==> src/rtl/mips_isa_pkg.sv <==
// Shared MIPS ISA constants: mnemonic codes, opcode/funct fields and word packers.
// The main control decoder imports the same opcode constants.
package mips_isa_pkg;

  // Symbolic mnemonic codes presented to the encoder; any other code is illegal.
  typedef enum logic [4:0] {
    MN_ADD  = 5'd0,
    MN_SUB  = 5'd1,
    MN_AND  = 5'd2,
    MN_OR   = 5'd3,
    MN_SLT  = 5'd4,
    MN_JR   = 5'd5,
    MN_LUI  = 5'd6,
    MN_ADDI = 5'd7,
    MN_SLTI = 5'd8,
    MN_ORI  = 5'd9,
    MN_ANDI = 5'd10,
    MN_SUBI = 5'd11,
    MN_LW   = 5'd12,
    MN_SW   = 5'd13,
    MN_BEQ  = 5'd14,
    MN_BNE  = 5'd15,
    MN_BGEZ = 5'd16,
    MN_J    = 5'd17,
    MN_JAL  = 5'd18
  } mnem_e;

  // Primary opcodes, word bits [31:26].
  localparam logic [5:0] OP_RTYPE  = 6'b000000;
  localparam logic [5:0] OP_REGIMM = 6'b000001;
  localparam logic [5:0] OP_J      = 6'b000010;
  localparam logic [5:0] OP_JAL    = 6'b000011;
  localparam logic [5:0] OP_BEQ    = 6'b000100;
  localparam logic [5:0] OP_BNE    = 6'b000101;
  localparam logic [5:0] OP_ADDI   = 6'b001000;
  localparam logic [5:0] OP_SLTI   = 6'b001010;
  localparam logic [5:0] OP_ANDI   = 6'b001100;
  localparam logic [5:0] OP_ORI    = 6'b001101;
  localparam logic [5:0] OP_LUI    = 6'b001111;
  localparam logic [5:0] OP_LW     = 6'b100011;
  localparam logic [5:0] OP_SW     = 6'b101011;
  localparam logic [5:0] OP_SUBI   = 6'b110111;

  // R-type function codes, word bits [5:0].
  localparam logic [5:0] FN_ADD = 6'b100000;
  localparam logic [5:0] FN_SUB = 6'b100010;
  localparam logic [5:0] FN_AND = 6'b100100;
  localparam logic [5:0] FN_OR  = 6'b100101;
  localparam logic [5:0] FN_SLT = 6'b101010;
  localparam logic [5:0] FN_JR  = 6'b001000;

  // REGIMM rt selector that picks BGEZ.
  localparam logic [4:0] RT_BGEZ = 5'b00001;

  // {op, rs, rt, rd, shamt=0, funct}
  function automatic logic [31:0] rWord(input logic [5:0] fn, input logic [4:0] rs,
                                        input logic [4:0] rt, input logic [4:0] rd);
    return {OP_RTYPE, rs, rt, rd, 5'b00000, fn};
  endfunction

  // {op, rs, rt, imm}
  function automatic logic [31:0] iWord(input logic [5:0] op, input logic [4:0] rs,
                                        input logic [4:0] rt, input logic [15:0] imm);
    return {op, rs, rt, imm};
  endfunction

  // {op, target}
  function automatic logic [31:0] jWord(input logic [5:0] op, input logic [25:0] target);
    return {op, target};
  endfunction

endpackage

==> src/rtl/mips_encode_comb.sv <==
// Combinational packer: mnemonic plus operand fields into a 32-bit MIPS word.
// Unknown mnemonics drive legal=0 and a zero word.
module mips_encode_comb
  import mips_isa_pkg::*;
(
  input  logic [4:0]  mnem,
  input  logic [4:0]  rs,
  input  logic [4:0]  rt,
  input  logic [4:0]  rd,
  input  logic [15:0] imm,
  input  logic [25:0] target,
  output logic        legal,
  output logic [31:0] word
);

  // Select layout and opcode/funct per mnemonic; unused fields are dropped.
  always_comb begin
    legal = 1'b1;
    word  = '0;
    case (mnem)
      MN_ADD:  word = rWord(FN_ADD, rs, rt, rd);
      MN_SUB:  word = rWord(FN_SUB, rs, rt, rd);
      MN_AND:  word = rWord(FN_AND, rs, rt, rd);
      MN_OR:   word = rWord(FN_OR,  rs, rt, rd);
      MN_SLT:  word = rWord(FN_SLT, rs, rt, rd);
      MN_JR:   word = rWord(FN_JR,  rs, 5'd0, 5'd0);
      MN_LUI:  word = iWord(OP_LUI,  5'd0, rt, imm);
      MN_ADDI: word = iWord(OP_ADDI, rs, rt, imm);
      MN_SLTI: word = iWord(OP_SLTI, rs, rt, imm);
      MN_ORI:  word = iWord(OP_ORI,  rs, rt, imm);
      MN_ANDI: word = iWord(OP_ANDI, rs, rt, imm);
      MN_SUBI: word = iWord(OP_SUBI, rs, rt, imm);
      MN_LW:   word = iWord(OP_LW,   rs, rt, imm);
      MN_SW:   word = iWord(OP_SW,   rs, rt, imm);
      MN_BEQ:  word = iWord(OP_BEQ,  rs, rt, imm);
      MN_BNE:  word = iWord(OP_BNE,  rs, rt, imm);
      MN_BGEZ: word = iWord(OP_REGIMM, rs, RT_BGEZ, imm);
      MN_J:    word = jWord(OP_J,   target);
      MN_JAL:  word = jWord(OP_JAL, target);
      default: legal = 1'b0;
    endcase
  end

endmodule

==> src/rtl/mips_instr_encoder.sv <==
// Instruction encoder and program loader: accepts symbolic instructions,
// encodes them and writes each word to instruction memory at an
// auto-incrementing byte address.
module mips_instr_encoder
  import mips_isa_pkg::*;
#(
  parameter int ADDR_W = 10,
  parameter int ERR_W  = 8
) (
  input  logic              clk,
  input  logic              rst_n,
  input  logic              load_base,
  input  logic [ADDR_W-1:0] base_addr,
  input  logic              in_valid,
  output logic              in_ready,
  input  logic [4:0]        in_mnem,
  input  logic [4:0]        in_rs,
  input  logic [4:0]        in_rt,
  input  logic [4:0]        in_rd,
  input  logic [15:0]       in_imm,
  input  logic [25:0]       in_target,
  output logic              mem_req,
  input  logic              mem_ack,
  output logic [ADDR_W-1:0] mem_addr,
  output logic [31:0]       mem_wdata,
  output logic [ADDR_W-1:0] word_count,
  output logic              err_illegal,
  output logic [ERR_W-1:0]  err_count
);

  typedef enum logic {ST_IDLE, ST_WRITE} state_e;

  state_e            state, nextState;
  logic              encLegal;
  logic [31:0]       encWord;
  logic              accept;
  logic [ADDR_W-1:0] memAddr;
  logic [31:0]       memWdata;
  logic [ADDR_W-1:0] wordCount;
  logic              errIllegal;
  logic [ERR_W-1:0]  errCount;

  mips_encode_comb uEncode (
    .mnem   (in_mnem),
    .rs     (in_rs),
    .rt     (in_rt),
    .rd     (in_rd),
    .imm    (in_imm),
    .target (in_target),
    .legal  (encLegal),
    .word   (encWord)
  );

  // A pointer reload takes priority over accepting an instruction.
  assign in_ready = (state == ST_IDLE) && !load_base;
  assign accept   = in_valid && in_ready;

  // mem_req decodes straight from the state flop, so an async reset drops it at once.
  assign mem_req     = (state == ST_WRITE);
  assign mem_addr    = memAddr;
  assign mem_wdata   = memWdata;
  assign word_count  = wordCount;
  assign err_illegal = errIllegal;
  assign err_count   = errCount;

  // State register.
  always_ff @(posedge clk or negedge rst_n) begin
    if (!rst_n) state <= ST_IDLE;
    else        state <= nextState;
  end

  // Next state: legal accepts go to WRITE, which holds until memory acknowledges.
  always_comb begin
    nextState = state;
    case (state)
      ST_IDLE:  if (accept && encLegal) nextState = ST_WRITE;
      ST_WRITE: if (mem_ack)            nextState = ST_IDLE;
      default:  nextState = ST_IDLE;
    endcase
  end

  // Write pointer, captured word, word counter and illegal-mnemonic tracking.
  always_ff @(posedge clk or negedge rst_n) begin
    if (!rst_n) begin
      memAddr    <= '0;
      memWdata   <= '0;
      wordCount  <= '0;
      errIllegal <= 1'b0;
      errCount   <= '0;
    end else if (state == ST_IDLE) begin
      if (load_base) begin
        memAddr <= {base_addr[ADDR_W-1:2], 2'b00};
      end else if (accept && encLegal) begin
        memWdata <= encWord;
      end else if (accept) begin
        errIllegal <= 1'b1;
        if (errCount != {ERR_W{1'b1}}) errCount <= errCount + ERR_W'(1);
      end
    end else if (mem_ack) begin
      memAddr   <= memAddr + ADDR_W'(4);
      wordCount <= wordCount + ADDR_W'(1);
    end
  end

endmodule

==> config.mk <==
export PLATFORM = ihp-sg13g2
export DESIGN_NAME = mips_instr_encoder
export DESIGN_NICKNAME = d
export VERILOG_FILES = /design/src/rtl/mips_isa_pkg.sv /design/src/rtl/mips_encode_comb.sv /design/src/rtl/mips_instr_encoder.sv
export SDC_FILE = /design/constraint.sdc
export NUM_CORES = 1
export LEC_CHECK = 0
export ABC_AREA = 1
export BUFFER_PORTS_ARGS = -buffer_cell sg13g2_buf_2
export CAP_MARGIN = 25
export CORE_ASPECT_RATIO = 1.5
export CORE_MARGIN = 20
export CORE_UTILIZATION = 54
export CTS_CLUSTER_SIZE = 4
export DETAILED_ROUTE_END_ITERATION = 16
export MAX_ROUTING_LAYER = Metal4
export PLACE_DENSITY = 0.87
export SLEW_MARGIN = 20
export SYNTH_ARGS = -nofsm -noshare
export SYNTH_HDL_FRONTEND = slang
export SYNTH_SLANG_ARGS = --single-unit
==> constraint.sdc <==
create_clock -name clk -period 3.16 [get_ports clk]
set_input_delay 0.474 -clock clk [delete_from_list [all_inputs] [get_ports clk]]
set_output_delay 0.474 -clock clk [all_outputs]
set_load 0.1 [all_outputs]
# [Yosys cells after proc, flatten, opt, wreduce, memory -nomap -nowiden]
# Index checks and enable logic that the tools add are counted.
[word_totals] regBits=62 in_bits=77
[op_classes] addsub=3 n_eq_ne=20 mux=8 bitwise=3 n_reduce_logical=12
[op_table] cell="one-hot mux 32 bit (19 select lines)" count=1
[op_table] cell="== test 5 x 4 -> 1 bit (second input constant)" count=8
[op_table] cell="2-to-1 mux 10 bit" count=3
[op_table] cell="== test 5 x 3 -> 1 bit (second input constant)" count=4
[op_table] cell="OR reduction 19 bit" count=1
[op_table] cell="== test 5 bit (second input constant)" count=3
[op_table] cell="adder 10 x 1 -> 10 bit (second input constant)" count=1
[op_table] cell="adder 10 x 3 -> 10 bit (second input constant)" count=1
[op_table] cell="== test 5 x 2 -> 1 bit (second input constant)" count=2
[op_table] cell="adder 8 x 1 -> 8 bit (second input constant)" count=1
[op_table] cell="!= test 8 bit (second input constant)" count=1
[op_table] cell="== test 5 x 1 -> 1 bit (second input constant)" count=1
[op_table] cell="zero test 5 bit" count=1
[op_table] cell="AND reduction 5 bit" count=1
[op_table] cell="AND reduction 2 bit" count=2
[op_table] cell="AND reduction 4 bit" count=1
[op_table] cell="logical AND 1 bit" count=3
[op_table] cell="2-to-1 mux 1 bit" count=3
[op_table] cell="inverter 1 bit" count=3
[op_table] cell="AND reduction 3 bit" count=1
[op_table] cell="!= test 2 bit (second input constant)" count=1
[op_table] cell="one-hot mux 1 bit (2 select lines)" count=1
[op_table] cell="nonzero test 2 bit" count=1
[op_table] cell="zero test 1 bit" count=1

# [Depth between registers and ports, before layout]
[logic_depth] word_depth=6 mapped_depth=12 ltp_nobuf=11

# [By module]
# Synthesis repeated with hierarchy kept, for this count alone.
[unflattened] cells_unflattened=356 hier_area_um2=5983.3
[modules_own_cells] mod="mips_instr_encoder" n_inst=1 cells_each=216 area_each_um2=4679.2 seq_area_each_um2=2939.3
[modules_own_cells] mod="mips_encode_comb" n_inst=1 cells_each=140 area_each_um2=1304.1 seq_area_each_um2=0.0

# [Least setup slack after synthesis]
# No wires, ideal clock.
[synth_path] path_type="register to register" startpoint="register state, in the netlist mem_req" endpoint="register errCount[0], in the netlist err_count[0]" setup_time_ns=0.123 arrival_time_ns=1.916 required_time_ns=3.037 slack_ns=1.121 stages_incl_launch_ff=8 period_less_slack_ns=2.039 cell_sequence="dfrbpq_1 > buf_4 > nor2_1 > and2_1 > buf_1 > nand3_1 > nand2_1 > nand2_1"
[synth_between] elab_chain_len=6
[synth_rtl] element="start: declaration" line_no="mips_instr_encoder.sv:33" source="state_e state, nextState;"
[synth_rtl] element="start signal: assignment" line_no="mips_instr_encoder.sv:69" source="else state <= nextState;"
[synth_rtl] element="inverter 1 bit (no line) (*)"
[synth_rtl] element="logical AND 1 bit (*)" line_no="mips_instr_encoder.sv:55" source="assign in_ready = (state == ST_IDLE) && !load_base;"
[synth_rtl] element="net in_ready" line_no="mips_instr_encoder.sv:15" source="output logic in_ready,"
[synth_rtl] element="logical AND 1 bit (*)" line_no="mips_instr_encoder.sv:56" source="assign accept = in_valid && in_ready;"
[synth_rtl] element="logical AND 1 bit" line_no="mips_instr_encoder.sv:93" source="end else if (accept && encLegal) begin"
[synth_rtl] element="inverter 1 bit (no line)"
[synth_rtl] element="AND reduction 5 bit (no line) (*)"
[synth_rtl] element="end signal: assignment" line_no="mips_instr_encoder.sv:97" source="if (errCount != {ERR_W{1'b1}}) errCount <= errCount + ERR_W'(1);"
[synth_rtl] element="end: declaration" line_no="mips_instr_encoder.sv:41" source="logic [ERR_W-1:0] errCount;"
# Mark *: on every way through the listed nets, which the timed path passes. The rest lies on a longest branch.
# A chain may end at the register's enable or synchronous reset.

# [Worst setup path after layout]
[layout_path] startpoint="input port in_mnem[2]" endpoint="register memWdata[15], in the netlist mem_wdata[15]"
[layout_between] elab_chain_len=5 elab_cells_between_ends=24 classes_between="eq/ne: 18; mux: 2; reduce/logical: 4"
[layout_rtl] element="start: declaration" line_no="mips_instr_encoder.sv:16" source="input logic [4:0] in_mnem,"
[layout_rtl] element="== test 5 x 1 -> 1 bit (tied with other cells)" line_no="mips_encode_comb.sv:20" source="case (mnem)"
[layout_rtl] element="OR reduction 19 bit (no line)"
[layout_rtl] element="2-to-1 mux 1 bit" line_no="mips_encode_comb.sv:20"
[layout_rtl] element="logical AND 1 bit" line_no="mips_instr_encoder.sv:93"
[layout_rtl] element="AND reduction 3 bit (no line)"
[layout_rtl] element="end signal: assignment" line_no="mips_instr_encoder.sv:94" source="memWdata <= encWord;"
[layout_rtl] element="end: declaration" line_no="mips_instr_encoder.sv:38" source="logic [31:0] memWdata;"
# Several ways; a longest one is shown, not always the timed one.

==> out/qor.yml <==
wl_metal3_um: 5630
area_growth_pct: 28.4
routed-wl-metal4_um: 668
synthSimpleGateAreaFrac_pct: 31.3
track_usage_pct: 13.2
p_per_area_nw_per_um2: 396
post-cts-setup-buffers: 0
synth.distinct_cells: 31
die_area_um2: 21200
hold_class: "reg2reg"
maxCapViolCount: 0
drt-initial-drc-count: 198
dp.cells: 570
h-tree-depth: 4
drt-pass1-iter-count: 5
viasPerCell: 5.72
finalHoldViolations: 0
rr_worst_depth: 8
reg2reg_slack_ns: 1.61
wl_per_cell_um: 24.9
gp_congestion: 0.697
synth.top_cell.area_share_pct: 49.5
synth_comb_area_leader: "simple AND/OR/NAND/NOR gates"
crit_fanout: 8
power.leakage_uw: 0.241
reg2reg_from: "err_count[0]"
die_w_um: 126
drive_above_1_share_pct: 28.4
insertion_delay_ns: 0.33
slowest_delay_ns: 0.20
worstReg2RegEnd: "err_count[2]"
setup_viol: 0
fin_setup_tns_ns: 0
cts.sinks: 60
cts-resized-gates: 0
pin_count: 140
synth_xor_area_share_pct: 2.69
worst_slew_pin_slew_ns: 0.300
finalClockSkew_ns: 0.00325
worst_ir_drop_vdd_mv: 3.83
synth_top_cells_by_area: "dfrbpq_1, nand2_1, o21ai_1, inv_1, a21oi_1"
grt_pass1_wl_um: 22200
metal2_length_um: 8390
post-dp-hpwl_um: 12000
cp-start-kind: "input port"
well_tap_count: 0
crit_path_frequent_cell: "nand2_1"
status: "complete, but fails checks"
whs_path_depth: 2
nets: 666
min_from: "mem_wdata[30]"
synth.area.mux_share_pct: 0
ys_ff_latch: 60
clockRootBuffer: "buf_4"
violations: "fanout limit"
die_height_um: 168
coreArea_um2: 10700
fin_util_pct: 71.6
min_to: "mem_wdata[30]"
yosysWarnings: 1
grt_antenna_before_repair: 0
drv_fanout: 1
rows: 33
synth_top_area_cell: "dfrbpq_1"
rsz0062_at_grt: "no"
synth_compound_area_share_pct: 9.82
ctsHoldBuffers: 0
vias: 3380
remaining_drc_errors: 0
grt_pass1_vias: 3385
slew_headroom_pct: 88.0
finalCriticalPeriod_ns: 1.72
power.total_uw: 3030
cts_tree: "done"
cts_buffers: 17
cp.arrival_ns: 1.93
fmax_ghz: 0.582
fin_crit_sh_pct: 54.3
required_ns: 3.37
grt.overflow.total: 0
cts.path.max_buffers: 2
synth_ff_type: "dfrbpq_1"
worst_setup_path_end_kind: "flop"
layoutNonFillerInstCount: 591
path_buf_inv: 5
path_clk_slew_ns: 0.03
postSynthCellCount: 423
wl_um: 14700
critical_path.slowest_cell: "buf_1"
ant_nets: 0
final-max-slew-violation-count: 0
critPathKind: "in2reg"
initial_core_util_pct: 55.8
grt_max_degree: 17
antenna_cells: 0
seq_area_frac_synth_pct: 49.5
cp_top_family: "simple AND/OR/NAND/NOR gates"
synth_area_um2: 5940
path_cells: "buf_2 > inv_1 > nand3_1 > nor2_1 > nor2_1 > nand2_1 > nor2_2 > nand2_2 > nand2_2 > buf_2 > buf_1 > buf_1 > nand2_1 > nand2_1"
syn_area_per_cell_um2: 14.1
hold_ws_ns: 0.288
port_buffers: 135
flip-flops by register name, summed over array words and instances, names as in the netlist:
signal	cells
mem_addr	8
mem_wdata	32
err_illegal	1
mem_req	1
err_count	8
word_count	10
report_power, final:
part           internal (uW)  switching [uW]
registers               1270            85.7
logic                    217             854
clock network            384             212
total                   1870            1150
how the worst max path moves through the flow:
stage	from	to	slack, ns	cells after the start
2_1_floorplan	mem_req	err_count[0]	1.12	7
3_3_place_gp	in_mnem[2]	mem_wdata[21]	1.17	14
3_5_place_dp	in_mnem[2]	mem_wdata[15]	1.13	14
4_1_cts	in_mnem[2]	mem_wdata[15]	1.46	14
5_1_grt	in_mnem[2]	mem_wdata[15]	1.29	14
6_report	in_mnem[2]	mem_wdata[15]	1.44	14
worst min-delay path, delay by kind of cell (launching register included):
kind	cells	cell delay, ns
compound gates	1	0.04
simple gates	1	0.04
flops	1	0.18
cells in the mapped netlist (2+ instances only):
master	count
nand2_2	5
a22oi_1	12
nor3_2	2
nor2_1	19
o21ai_1	28
nor2_2	4
nor2b_1	17
nand3_1	12
nand2_1	148
inv_4	2
inv_1	39
a21oi_1	19
nand4_1	10
buf_1	7
xnor2_1	5
nor3_1	3
buf_2	7
xor2_1	6
and2_1	3
dfrbpq_1	60
nand2b_1	5
kinds of logic (layout without fill, tap and decap cells):
family,Yosys count,count (layout)
AOI/OAI and AO/OA,61,61
and+or+nand+nor,232,232
other,1,2
DFF,60,60
xor gates and xnor gates,11,11
buffers and inverters,58,225
layer usage:
metal	GRT usage, %	vias up	part of all wire, %
Metal1	-	1732	-
Metal5	-	-	0
Metal3	13.0	116	38
Metal2	26.6	1532	57
Metal4	0.199	0	4.5
layout make-up:
cell class                 count  area, um2
timing repair buffer         162       1420
tie                            2       14.5
inverter                      42        241
clock buffer                  17        392
multi-input combinational    304       2600
fill                         515       3020
clock inverter                 4       21.8
sequential                    60       2940
through the flow:
step | setup slack, ns | cell area [um2]
3_3_place_gp | 1.17 | 7220
6_report | 1.44 | 7640
4_1_cts | 1.46 | 7640
2_1_floorplan | 1.12 | 5950
5_1_grt | 1.29 | 7640
3_5_place_dp | 1.13 | 7220
cells in the final DEF, fill, tap and decap left out, types with 2 or more instances in the layout:
| cell | instances |
|---|---|
| nand2_1 | 148 |
| buf_2 | 136 |
| dfrbpq_1 | 60 |
| inv_1 | 43 |
| o21ai_1 | 28 |
| buf_1 | 26 |
| nor2_1 | 19 |
| a21oi_1 | 19 |
| nor2b_1 | 17 |
| buf_8 | 16 |
| nand3_1 | 12 |
| a22oi_1 | 12 |
| nand4_1 | 10 |
| xor2_1 | 6 |
| nand2_2 | 5 |
| nand2b_1 | 5 |
| xnor2_1 | 5 |
| nor2_2 | 4 |
| nor3_1 | 3 |
| and2_1 | 3 |
| inv_4 | 2 |
| nor3_2 | 2 |
| tielo | 2 |
No activity file was read; power rests on OpenSTA's default activity.
